--- src/rtl/global_vcfg_responder.sv ---
// Answers CVA6 vset* requests with the globally committed vl/vill a cycle after
// the dispatcher updates them; all other accelerator requests are absorbed silently.
package global_vcfg_responder_pkg;
  localparam int unsigned XLEN      = 64;
  localparam logic [6:0]  OpcodeVec = 7'b1010111;
  localparam logic [2:0]  OPCFG     = 3'b111;

  typedef struct packed {
    logic       vill;
    logic       vma;
    logic       vta;
    logic [2:0] vsew;
    logic [2:0] vlmul;
  } vtype_t;
endpackage

module global_vcfg_responder
  import global_vcfg_responder_pkg::*;
#(
  parameter int unsigned NrLanes     = 0,
  parameter int unsigned NrClusters  = 0,
  parameter type         vlen_cl_t   = logic,
  parameter int unsigned TransIdBits = 3,
  parameter int unsigned Depth       = 2
) (
  input  logic                   clk_i,
  input  logic                   rst_ni,
  input  logic                   acc_req_valid_i,
  output logic                   acc_req_ready_o,
  input  logic [31:0]            acc_insn_i,
  input  logic [TransIdBits-1:0] acc_trans_id_i,
  input  vlen_cl_t               vl_i,
  input  vtype_t                 vtype_i,
  output logic                   acc_resp_valid_o,
  input  logic                   acc_resp_ready_i,
  output logic [XLEN-1:0]        acc_resp_result_o,
  output logic [TransIdBits-1:0] acc_resp_trans_id_o,
  output logic                   acc_resp_vill_o
);

  localparam int unsigned PtrW = (Depth > 1) ? $clog2(Depth) : 1;
  localparam int unsigned CntW = $clog2(Depth + 2);

  typedef struct packed {
    logic [XLEN-1:0]        result;
    logic                   vill;
    logic [TransIdBits-1:0] id;
  } entry_t;

  logic                   cap_valid;
  logic [TransIdBits-1:0] cap_id;
  logic [CntW-1:0]        count;
  logic [PtrW-1:0]        rd_ptr;
  logic [PtrW-1:0]        wr_ptr;
  entry_t                 mem [Depth];

  logic   is_vset;
  logic   accept_vset;
  logic   push;
  logic   pop;
  entry_t push_entry;
  entry_t head;

  function automatic logic [PtrW-1:0] ptr_inc(input logic [PtrW-1:0] p);
    return (p == PtrW'(Depth - 1)) ? '0 : p + PtrW'(1);
  endfunction

  assign is_vset     = (acc_insn_i[6:0] == OpcodeVec) && (acc_insn_i[14:12] == OPCFG);
  // No credit for a same-cycle pop keeps ready off the response-ready path.
  assign acc_req_ready_o = (count + CntW'(cap_valid)) < CntW'(Depth);
  assign accept_vset = acc_req_valid_i && acc_req_ready_o && is_vset;

  // vl/vtype are sampled one cycle after acceptance, once the dispatcher has committed them.
  assign push = cap_valid;
  assign push_entry.result = vtype_i.vill ? '0 : XLEN'(vl_i);
  assign push_entry.vill   = vtype_i.vill;
  assign push_entry.id     = cap_id;

  assign acc_resp_valid_o = (count != '0);
  assign pop              = acc_resp_valid_o && acc_resp_ready_i;

  assign head                = acc_resp_valid_o ? mem[rd_ptr] : '0;
  assign acc_resp_result_o   = head.result;
  assign acc_resp_vill_o     = head.vill;
  assign acc_resp_trans_id_o = head.id;

  always_ff @(posedge clk_i or negedge rst_ni) begin
    if (!rst_ni) begin
      cap_valid <= 1'b0;
      cap_id    <= '0;
      count     <= '0;
      rd_ptr    <= '0;
      wr_ptr    <= '0;
    end else begin
      cap_valid <= accept_vset;
      if (accept_vset) cap_id <= acc_trans_id_i;
      if (push) wr_ptr <= ptr_inc(wr_ptr);
      if (pop)  rd_ptr <= ptr_inc(rd_ptr);
      if (push && !pop)      count <= count + CntW'(1);
      else if (pop && !push) count <= count - CntW'(1);
    end
  end

  // Storage needs no reset: outputs are masked while the FIFO is empty.
  always_ff @(posedge clk_i) begin
    if (push) mem[wr_ptr] <= push_entry;
  end

  logic unused_cfg;
  assign unused_cfg = ^{32'(NrLanes), 32'(NrClusters), acc_insn_i[31:15], acc_insn_i[11:7],
                        vtype_i.vma, vtype_i.vta, vtype_i.vsew, vtype_i.vlmul};

endmodule

--- config.mk ---
export PLATFORM = ihp-sg13g2
export DESIGN_NAME = global_vcfg_responder
export DESIGN_NICKNAME = d
export VERILOG_FILES = /design/src/rtl/global_vcfg_responder.sv
export SDC_FILE = /design/constraint.sdc
export NUM_CORES = 1
export LEC_CHECK = 0
export BUFFER_PORTS_ARGS = -buffer_cell sg13g2_buf_2
export CAP_MARGIN = 25
export CORE_MARGIN = 20
export CORE_UTILIZATION = 42
export CTS_CLUSTER_DIAMETER = 30
export DETAILED_ROUTE_END_ITERATION = 16
export PLACE_DENSITY_LB_ADDON = 0.1
export SETUP_SLACK_MARGIN = 0.15
export SKIP_CTS_REPAIR_TIMING = 1
export SLEW_MARGIN = 15
export SYNTH_ARGS = -nofsm -noshare
export SYNTH_HDL_FRONTEND = slang
export SYNTH_SLANG_ARGS = --single-unit
--- constraint.sdc ---
create_clock -name clk_i -period 1.9 [get_ports clk_i]
set_clock_uncertainty 0.2 [all_clocks]
set_input_delay 0.285 -clock clk_i [delete_from_list [all_inputs] [get_ports clk_i]]
set_output_delay 0.285 -clock clk_i [all_outputs]
set_load 0.005 [all_outputs]
# ---- Word level (Yosys, flattened, before mapping)
# Memories as Yosys holds them, arrays and structs flattened.
# Cells that the tools add are included.
dict set report word_totals {
  ram_bits 10
  regBits 8
  wordCells 32
  in_bits 49
  n_memories 1
  out_inout_bits 70
}
dict set report op_classes {
  n_mux 8
  n_reduce_logical 10
  n_lt_le_gt_ge 1
  add_sub_neg 5
  n_eq_ne 2
}
# name words width rd rd_clocked_by_memory_dff write_ports line
set memory_table {}
lappend memory_table {mem 2 5 1 0 1 55} ;# entry_t mem [Depth];
# cell n
set op_table {}
lappend op_table {{$mux 68} 1}
lappend op_table {{$eq 7x7->1 const B} 1}
lappend op_table {{$logic_and 1x1->1} 6}
lappend op_table {{$mux 1} 5}
lappend op_table {{$mux 2} 2}
lappend op_table {{$reduce_bool 2->1} 2}
lappend op_table {{$eq 3x3->1 const B} 1}
lappend op_table {{$add 1x1->1 const B} 2}
lappend op_table {{$add 2x1->2} 1}
lappend op_table {{$add 2x1->2 const B} 1}
lappend op_table {{$logic_not 1->1} 2}
lappend op_table {{$lt 2x2->1 const B} 1}
lappend op_table {{$sub 2x1->2 const B} 1}

# ---- Logic depth before layout (Yosys ltp)
# Gate-level depths: netlist of the first run.
dict set report depth {
  ltp_word 5
  ltp_mapped 4
  ltp_nobuf 4
}

# ---- Least setup slack after synthesis of the first run
# No wires, ideal clock.
dict set report synth_path {
  kind {input-to-reg}
  from {input port acc_req_valid_i}
  to {register cap_id[0]}
  t_required_ns 1.582
  path_stages 4
  arrival_ns 0.950
  path_slack_ns 0.633
  cell_sequence {nand4_1 -> nor4_2 -> nand4_1 -> mux2_1}
}
dict set report synth_between {
  elab_chain_cells 2
}
# item line
set synth_lines {}
lappend synth_lines {{from (decl)} 28} ;# input logic acc_req_valid_i,
lappend synth_lines {{$logic_and 1x1->1 (2 in series)} 71} ;# assign accept_vset = acc_req_valid_i && acc_req_ready_o && is_vset;
lappend synth_lines {{to (signal assigned)} 96} ;# if (accept_vset) cap_id <= acc_trans_id_i;
lappend synth_lines {{to (decl)} 51} ;# logic [TransIdBits-1:0] cap_id;
# No other way between the ends.
# A chain may end at the register's enable or synchronous reset.

# ---- Final worst setup path of the first run
dict set report layout_path {
  from {register count[1]}
  to {output port acc_resp_trans_id_o[2]}
}
dict set report layout_between {
  elab_chain_cells 2
}
# item line
set layout_lines {}
lappend layout_lines {{from (decl)} 52} ;# logic [CntW-1:0] count;
lappend layout_lines {{from (signal assigned)} 99} ;# if (push && !pop) count <= count + CntW'(1);
lappend layout_lines {{from (signal assigned)} 100} ;# else if (pop && !push) count <= count - CntW'(1);
lappend layout_lines {{$reduce_bool 2->1} 79} ;# assign acc_resp_valid_o = (count != '0);
lappend layout_lines {{$mux 68} 82} ;# assign head = acc_resp_valid_o ? mem[rd_ptr] : '0;
lappend layout_lines {{to (decl)} 37} ;# output logic [TransIdBits-1:0] acc_resp_trans_id_o,
# No other way between the ends.

==> key figures, run 1 <==
Outcome
  • Status: finished, final reports clean

Route
  • Drt total wl: 4290 µm
  • Drt first-iter violations: 31
  • First-pass detailed-route iteration total: 4
  • Metal4 WL: 18 µm
  • Avg WL per Cell: approximately 24 µm
  • Metal3 Wirelength: between 2000 and 2500 µm
  • Via Count: between 700 and 800
  • Vias/cell: 4.02
  • DRT antenna net count: 0
  • Metal2 WL: 1900 µm
  • Drt drc: 0

Final layout
  • Share of layout cells above drive strength 1: 17.8%
  • Diodes inserted: 0
  • Most frequent cells in the layout: 63 x tielo, 30 x buf_2, 18 x dfrbpq_1
  • Filler cells: 248
  • Layout Utilization: 53.1%
  • Layout area overhead: 17.2%
  • Area occupied by multi-input gates: 591 µm²
  • Nets@finish: 229
  • Commonest non-fill, non-tap cell in the layout: tielo
  • Reg area: roughly 880 µm²

STA
  • Final worst-path cycle share: 71.3%
  • Final setup viols: 0
  • RSZ-0062 raised after global routing: no
  • Tmin final: approximately 1400 ps
  • Fmax: 0.738 GHz
  • Count of final hold-check violations: 0
  • Relative max-transition margin: 87.1%
  • Slew Limit Fails: 0
  • Actual slew at the worst max-slew pin: roughly 320 ps
  • Max-fanout violation count: 0
  • Setup TNS: 0 ps

CTS
  • Total CTS buffers: 5
  • H-tree depth: 2
  • Max Buffers Root-to-Sink: 2
  • CTS tree: done
  • Clk pin slew, worst setup/hold paths: 60 ps
  • Clock Sinks: 18
  • Worst-Skew Late Latency: 190 ps
  • Root buf cell: buf_2

Die
  • FP Rows: 17
  • Die W: 109 µm
  • I/O pin count: 119
  • Die height: 109 µm
  • Core ar.: 4380 µm²
  • Die Footprint: 11800 µm²
  • N_taps: 0
  • Initial Utilization: 45.4%

GRT
  • Tot GR Track Use: 5.14%
  • Global route total overflow: 0
  • Initial antenna violation count: 0
  • First-pass GRT wire length: 6240 µm
  • Largest net degree at the start of global routing: 9
  • Vias in the first global route: 837

Yosys
  • Fraction of the yosys area taken by sequential cells: between 40 and 50%
  • Number of warning messages in the yosys log: 1
  • Post-Syn Area per Cell: 14.2 µm²
  • Syn Inst Count: 140
  • Synthesized area: 1990 µm²
  • Post-synthesis register bit count: 18
  • Post-synth cell types: 19

Place
  • GPL Wtd Cong: 0.605
  • Post-DP HPWL: around 3700 µm
  • Port buffer count: 25

Power and ir drop
  • VDD IR-drop max: 1.50 mV
  • PD cells: 309 nW/µm²
  • Static leakage: ~140 nW
  • Total Power: 719 µW

Critical path
  • Setup crit end kind: output pin
  • Arr. time, crit path: 870 ps
  • Slowest-stage cell, CP: nor2_1
  • CP peak stage delay: 260 ps
  • CP Cell Sequence: nor2_1 > a21oi_1 > buf_2
  • Critical path startpoint category: register
  • Required @ worst endpoint: 1410 ps
  • Setup CP Type: reg2out
  • Max FO, Critical Path: 7

Job
  • Max-cap viol count: 0

Min path
  • Hold crit path type: in2reg
-- sequential cells by signal, indices dropped and copies added (netlist names) --
register and flops:
mem 10, cap_id 3, count 2, cap_valid 1, rd_ptr 1, wr_ptr 1
-- path summary, 6_finish.rpt --
| check | from | endpoint | slack [ps] | cells after the start |
|---|---|---|---|---|
| worst max-delay path | count[1] | acc_resp_trans_id_o[2] | 540 | 3 |
| worst min-delay path | acc_trans_id_i[0] | cap_id[0] | 80 | 2 |
| worst max register to register | cap_valid | cap_id[1] | 640 | 4 |
| worst min register to register | wr_ptr | wr_ptr | 100 | 1 |
| max in group asynchronous | rst_ni | wr_ptr | 1340 | 1 |
| min in group asynchronous | rst_ni | cap_id[0] | 140 | 1 |
-- metrics by stage --
stage,worst slack (ps),hold WS [ps],std cells,cell area (µm²)
after CTS,515,75.5,180,2330
after detailed placement,471,82.5,173,2270
after global routing,411,62.1,180,2330
final,545,81.8,180,2330
after floorplan,633,66.0,211,2500
after global placement,486,81.0,173,2270
-- where the power goes --
part	internal (mW)	switching, mW
clock network	0.0554	0.0827
logic	0.0221	0.0359
registers	0.518	0.00437
-- cell families (layout without fill, tap and decap cells) --
logic type | count (synthesis) | count (layout) | synth area share (%)
xor+xnor | 4 | 4 | 2.92
buf+inv | 70 | 39 | 25.1
other cells | 2 | 73 | 0.731
simple gates | 24 | 24 | 10.9
compound gates | 9 | 9 | 4.11
flops | 18 | 18 | 44.4
mux | 13 | 13 | 11.9
-- routing by layer --
metal	part of all wire (%)	global-route usage [%]	vias up
Metal3	55	9.98	4
Metal5	0	0	-
Metal2	44	10.6	317
Metal1	-	-	402
Metal4	0.42	0	0
-- worst max-delay path: cells and delay by family, from the launching register on --
| kind | cells | cell delay [ps] |
|---|---|---|
| simple gates | 1 | 260 |
| flops | 1 | 230 |
| buf+inv | 1 | 100 |
| compound gates | 1 | 90 |
-- cells in the mapped netlist --
master | n | area, µm²
nand2b_1 | 5 | 45.4
buf_1 | 64 | 464
nor2b_1 | 4 | 36.3
nor3_1 | 1 | 9.07
nor2_1 | 2 | 14.5
dfrbpq_1 | 18 | 882
a21oi_1 | 7 | 63.5
tiehi | 1 | 7.26
nand2_1 | 8 | 58.1
o21ai_1 | 2 | 18.1
nor4_2 | 1 | 21.8
nand3_1 | 1 | 9.07
tielo | 1 | 7.26
nand4_1 | 2 | 21.8
inv_2 | 1 | 7.26
mux2_1 | 13 | 236
inv_1 | 5 | 27.2
xor2_1 | 2 | 29.0
xnor2_1 | 2 | 29.0
-- cell type report --
cell class | count | area share [%]
flip-flops and latches | 18 | 37.9
multi-input cells | 50 | 25.4
tie cells | 73 | 22.8
repair buffers | 26 | 10.1
clock buffers | 5 | 1.95
inverters | 6 | 1.48
clock inverters | 2 | 0.468
No activity file was read; power rests on OpenSTA's default activity.
==> inputs of run 2 (changes only) <==
Settings changed: CORE_UTILIZATION 42 to 39.
Clock period 1.9 ns to 1.3 ns, I/O delays scaled along.
==> key figures, run 2 (synthesis results as in run 1) <==
Final layout
  • Share of layout cells above drive strength 1: between 20% and 30%
  • Filler cells: approximately 280
  • Commonest non-fill, non-tap cell in the layout: tielo
  • Area occupied by multi-input gates: 610 µm²
  • Regs by FF count: mem x10, cap_id x3, count x2
  • Register bank with the most flops: mem
  • Reg area: between 800 and 900 µm²
  • Layout area overhead: 28.0%
  • Largest register FFs: 10
  • Most frequent cells in the layout: 63 x tielo, 26 x buf_2, 14 x dfrbpq_1
  • Nets@finish: 243
  • Diodes inserted: 0

GRT
  • Tot GR Track Use: 4.90%
  • Largest net degree at the start of global routing: 9
  • Initial antenna violation count: 0
  • Vias in the first global route: 798
  • First-pass GRT wire length: 6070 µm
  • Global route total overflow: 0

Die
  • Initial Utilization: 41.1%
  • N_taps: 0
  • Core ar.: 4830 µm²
  • I/O pin count: ~120
  • FP Rows: 18
  • Die Footprint: between 10000 and 15000 µm²
  • Die W: 111 µm
  • Die height: about 110 µm

Place
  • Port buffer count: 25
  • Post-DP HPWL: ~3600 µm
  • GPL Wtd Cong: 0.608

STA
  • Final worst-path cycle share: 86.2%
  • Final setup viols: 0
  • Relative max-transition margin: approximately nine tenths
  • Slew Limit Fails: 0
  • Max-fanout violation count: 0
  • Actual slew at the worst max-slew pin: approximately 210 ps
  • Hold slack: 15.4 ps
  • RSZ-0062 raised after global routing: yes
  • Tmin final: 1120 ps
  • Count of final hold-check violations: 0
  • Fmax: 0.893 GHz

Critical path
  • Critical path startpoint category: register
  • FF-to-FF setup slack: between 200 and 250 ps
  • Setup crit end kind: output pin
  • CP peak stage delay: 210 ps
  • Worst path top cell family by delay: flip-flops
  • Required @ worst endpoint: 900 ps
  • Setup CP Type: reg2out
  • FF-to-FF path depth: 5
  • CP Cell Sequence: buf_1 > nand2b_1 > a21oi_2 > buf_2
  • Worst r2r src: cap_valid
  • R2R Path End: cap_id[1]
  • Arr. time, crit path: 730 ps
  • Buf/Inv on CP: 2
  • Max FO, Critical Path: 6
  • Slowest-stage cell, CP: dfrbpq_2
  • Worst setup path start: rd_ptr

Route
  • Metal3 Wirelength: 2190 µm
  • Avg WL per Cell: 22.3 µm
  • First-pass detailed-route iteration total: 2
  • Via Count: roughly 720
  • Metal4 WL: 0 µm
  • Drt total wl: 4330 µm
  • DRT antenna net count: 0
  • Drt first-iter violations: 23
  • Vias/cell: 3.72
  • Metal2 WL: about 2100 µm
  • Drt drc: 0

CTS
  • Root buf cell: buf_4
  • Max Buffers Root-to-Sink: 2
  • CTS tree: done
  • Clk pin slew, worst setup/hold paths: around 40 ps
  • Total CTS buffers: 5
  • Clock Sinks: 18
  • H-tree depth: 2
  • Worst-Skew Late Latency: 180 ps

Power and ir drop
  • Static leakage: 153 nW
  • Sw Pwr: 186 µW
  • Sequential Power Share: 67.3%
  • Combinational power share: roughly 9%
  • Total Power: roughly 1.1 mW
  • PD cells: 451 nW/µm²
  • Int Power: ~960 µW
  • Clk pwr share: 23.4%
  • Switching share of power: 16.2%
  • VDD IR-drop max: about 4.2 mV

Min path
  • Hold crit path type: in2reg
  • Hold path endpoint: mem[1][3]
  • Min-delay src: vtype_i[8]
  • Hold Path Cell Cnt: 2

Outcome
  • Status: finished, final reports clean

Job
  • Max-cap viol count: 0
-- run 2: cell types whose count changed in the layout (fill, tap and decap cells not counted), sizes merged --
cell,previous run,this run
dlygate4sd3,0,3
buf,31,42
-- run 2: worst max path at each step --
| stage | slack (ps) | cells after the start | to |
|---|---|---|---|
| 4_1_cts | -10 | 3 | acc_resp_trans_id_o[2] |
| 6_report | 180 | 4 | acc_resp_trans_id_o[2] |
| 5_1_grt | 110 | 4 | acc_resp_trans_id_o[2] |
| 3_3_place_gp | 80 | 6 | cap_id[1] |
| 2_1_floorplan | 140 | 4 | cap_id[0] |
| 3_5_place_dp | 60 | 6 | cap_id[1] |
-- run 2: stage by stage --
step	std cells	cell area (µm²)	setup TNS (ps)	setup WS (ps)	utilization, %
floorplan	211	2500	0	143	-
global placement	176	2290	0	80.6	47.4
detailed placement	176	2290	0	62.9	47.4
CTS	183	2380	-10.4	-10.4	49.2
global route	194	2540	0	110	52.6
finish	194	2540	0	180	52.6
-- run 2: per-layer routing --
layer,track usage (%),up-vias,part of all wire (%)
Metal5,0,-,0
Metal4,0,0,0
Metal3,9.00,0,51
Metal2,10.8,290,49
Metal1,-,432,-
-- run 2: power groups by stage --
stage | sequential [mW] | combinational [mW] | clock [mW]
floorplan | 0.772 | 0.0853 | 0
global placement | 0.779 | 0.0683 | 0
detailed placement | 0.779 | 0.0696 | 0
CTS | 0.770 | 0.0699 | 0.277
global route | 0.772 | 0.121 | 0.305
finish | 0.772 | 0.106 | 0.269
-- run 2: final cells by class --
class / instances / area share (%)
clock inverter: 2 / 0.428
tie: 73 / 20.8
inverter: 6 / 1.36
clock buffer: 5 / 2.85
timing repair buffer: 40 / 15.6
sequential: 18 / 35.0
multi-input combinational: 50 / 24.0
==> inputs of run 3 (changes only) <==
Settings changed: BUFFER_PORTS_ARGS -buffer_cell sg13g2_buf_2 to unset, CELL_PAD_IN_SITES_DETAIL_PLACEMENT set to 1, CELL_PAD_IN_SITES_GLOBAL_PLACEMENT set to 2, CORE_UTILIZATION 39 to 31, DONT_BUFFER_PORTS set to 1.
Clock period 1.3 ns to 1.1 ns, I/O delays scaled along.
==> key figures, run 3 (synthesis results as in run 1) <==
Outcome
  • Status: finished, violations left
  • Failing checks: negative hold slack

Route
  • Top routing layer in use: Metal3
  • Metal4 WL: 0 µm
  • Metal2 WL: 2140 µm
  • Metal3 Wirelength: 2270 µm
  • Drt total wl: 4410 µm
  • First-pass detailed-route iteration total: 2
  • Via Count: 660
  • Drt drc: 0
  • Avg WL per Cell: ~25 µm
  • DRT antenna net count: 0
  • Drt first-iter violations: 24
  • Vias/cell: 3.79

Final layout
  • Nets@finish: about 220
  • Commonest non-fill, non-tap cell in the layout: tielo
  • Layout Utilization: 40.1%
  • Largest register FFs: 10
  • Register bank with the most flops: mem
  • Layout area overhead: 21.6%
  • Diodes inserted: 0
  • Regs by FF count: mem x10, cap_id x3, count x2
  • Share of layout cells above drive strength 1: 14.9%
  • Most frequent cells in the layout: 63 x tielo, 16 x dfrbpq_1, 13 x mux2_1

STA
  • RSZ-0062 raised after global routing: yes
  • Final setup viols: 0
  • Setup TNS: 0 ps
  • Count of final hold-check violations: 2
  • Final worst-path cycle share: 97.7%
  • Actual slew at the worst max-slew pin: 228 ps
  • Relative max-transition margin: 90.9%
  • Slew Limit Fails: 0
  • Max-fanout violation count: 0
  • Hold slack: -66.7 ps
  • Tmin final: 1070 ps
  • Final worst slack: 25.7 ps
  • Fmax: 0.931 GHz

Power and ir drop
  • Combinational power share: under 10%
  • Clk pwr share: 25.1%
  • Int Power: 1.12 mW
  • VDD IR-drop max: around 3.7 mV
  • Sequential Power Share: slightly below 70%
  • Sw Pwr: 223 µW
  • PD cells: 558 nW/µm²
  • Static leakage: 217 nW
  • Switching share of power: 16.5%

Die
  • Initial Utilization: 33.0%
  • Die W: 120 µm
  • N_taps: 0
  • I/O pin count: 119
  • Core ar.: 6020 µm²
  • Die Footprint: ~14000 µm²
  • FP Rows: 20
  • Die height: 120 µm

GRT
  • Largest net degree at the start of global routing: 9
  • Global route total overflow: 0
  • Tot GR Track Use: between 4 and 5%
  • Initial antenna violation count: 0
  • Vias in the first global route: 800
  • First-pass GRT wire length: a little over 6000 µm

Critical path
  • Max FO, Critical Path: 6
  • Required @ worst endpoint: approximately 730 ps
  • Setup crit end kind: output pin
  • Setup CP Type: reg2out
  • Arr. time, crit path: 710 ps
  • FF-to-FF setup slack: 30 ps
  • Critical path startpoint category: register

CTS
  • CTS tree: done
  • Worst-Skew Late Latency: approximately 190 ps
  • Total CTS buffers: 5
  • Clock Sinks: 18
  • H-tree depth: 2
  • Root buf cell: buf_4
  • Clk pin slew, worst setup/hold paths: 50 ps
  • Max Buffers Root-to-Sink: 2

Place
  • Port buffer count: 0
  • GPL Wtd Cong: between 0.5 and 0.6
  • Post-DP HPWL: 3800 µm
  • Setup slack at placement: -10.9 ps

Job
  • Max-cap viol count: 0

Min path
  • Hold crit path type: in2reg
==> run 3: cell count changes in the layout (fill, tap and decap cells not counted) <==
cell,previous run,this run
a21oi_1,5,2
dfrbpq_1,14,16
buf_1,9,5
nor2b_1,4,2
nor2b_2,0,2
a21oi_2,2,5
dfrbpq_2,4,2
buf_4,5,7
buf_8,2,1
buf_2,26,5
dlygate4sd3_1,3,7
==> run 3: per-stage QoR <==
step | instances | instance area, µm² | power [mW]
after floorplan | 211 | 2510 | 1.01
after global placement | 156 | 2120 | 0.979
after detailed placement | 156 | 2120 | 0.980
after CTS | 164 | 2210 | 1.32
after global routing | 174 | 2410 | 1.40
final | 174 | 2410 | 1.35
==> run 3: worst paths after layout <==
| path | end | start | cells past startpoint |
|---|---|---|---|
| setup reg to reg | cap_id[0] | count[0] | 5 |
| hold reg to reg | wr_ptr | wr_ptr | 1 |
| min in group asynchronous | rd_ptr | rst_ni | 1 |
| hold / removal | count[1] | acc_resp_ready_i | 3 |
| max in group asynchronous | cap_id[0] | rst_ni | 1 |
| setup / recovery | acc_resp_trans_id_o[2] | count[0] | 4 |
==> run 3: power by group through the flow <==
| stage | Clock, mW | Sequential, mW | Combinational [mW] |
|---|---|---|---|
| CTS | 0.354 | 0.909 | 0.0594 |
| global route | 0.376 | 0.913 | 0.113 |
| detailed placement | 0 | 0.920 | 0.0592 |
| floorplan | 0 | 0.913 | 0.101 |
| finish | 0.338 | 0.912 | 0.0969 |
| global placement | 0 | 0.921 | 0.0581 |
==> run 3: per-layer routing <==
| layer | vias to the layer above | track usage [%] |
|---|---|---|
| Metal3 | 0 | 7.92 |
| Metal1 | 390 | - |
| Metal4 | 0 | 0 |
| Metal2 | 270 | 8.94 |
| Metal5 | - | 0 |
==> run 3: worst max-delay path, stage by stage, from the launching register on <==
cell and delay, ps:
dfrbpq_1 200, buf_2 110, nor2_2 60, buf_8 90, a21oi_2 80
==> run 3: layout make-up <==
type	instances	area (µm²)
fillers	448	3610
tie cells	73	530
repair buffers	19	241
flip-flops and latches	18	885
multi-input cells	50	633
inverters	6	34.5
clock inverters	2	10.9
clock buffers	6	79.8
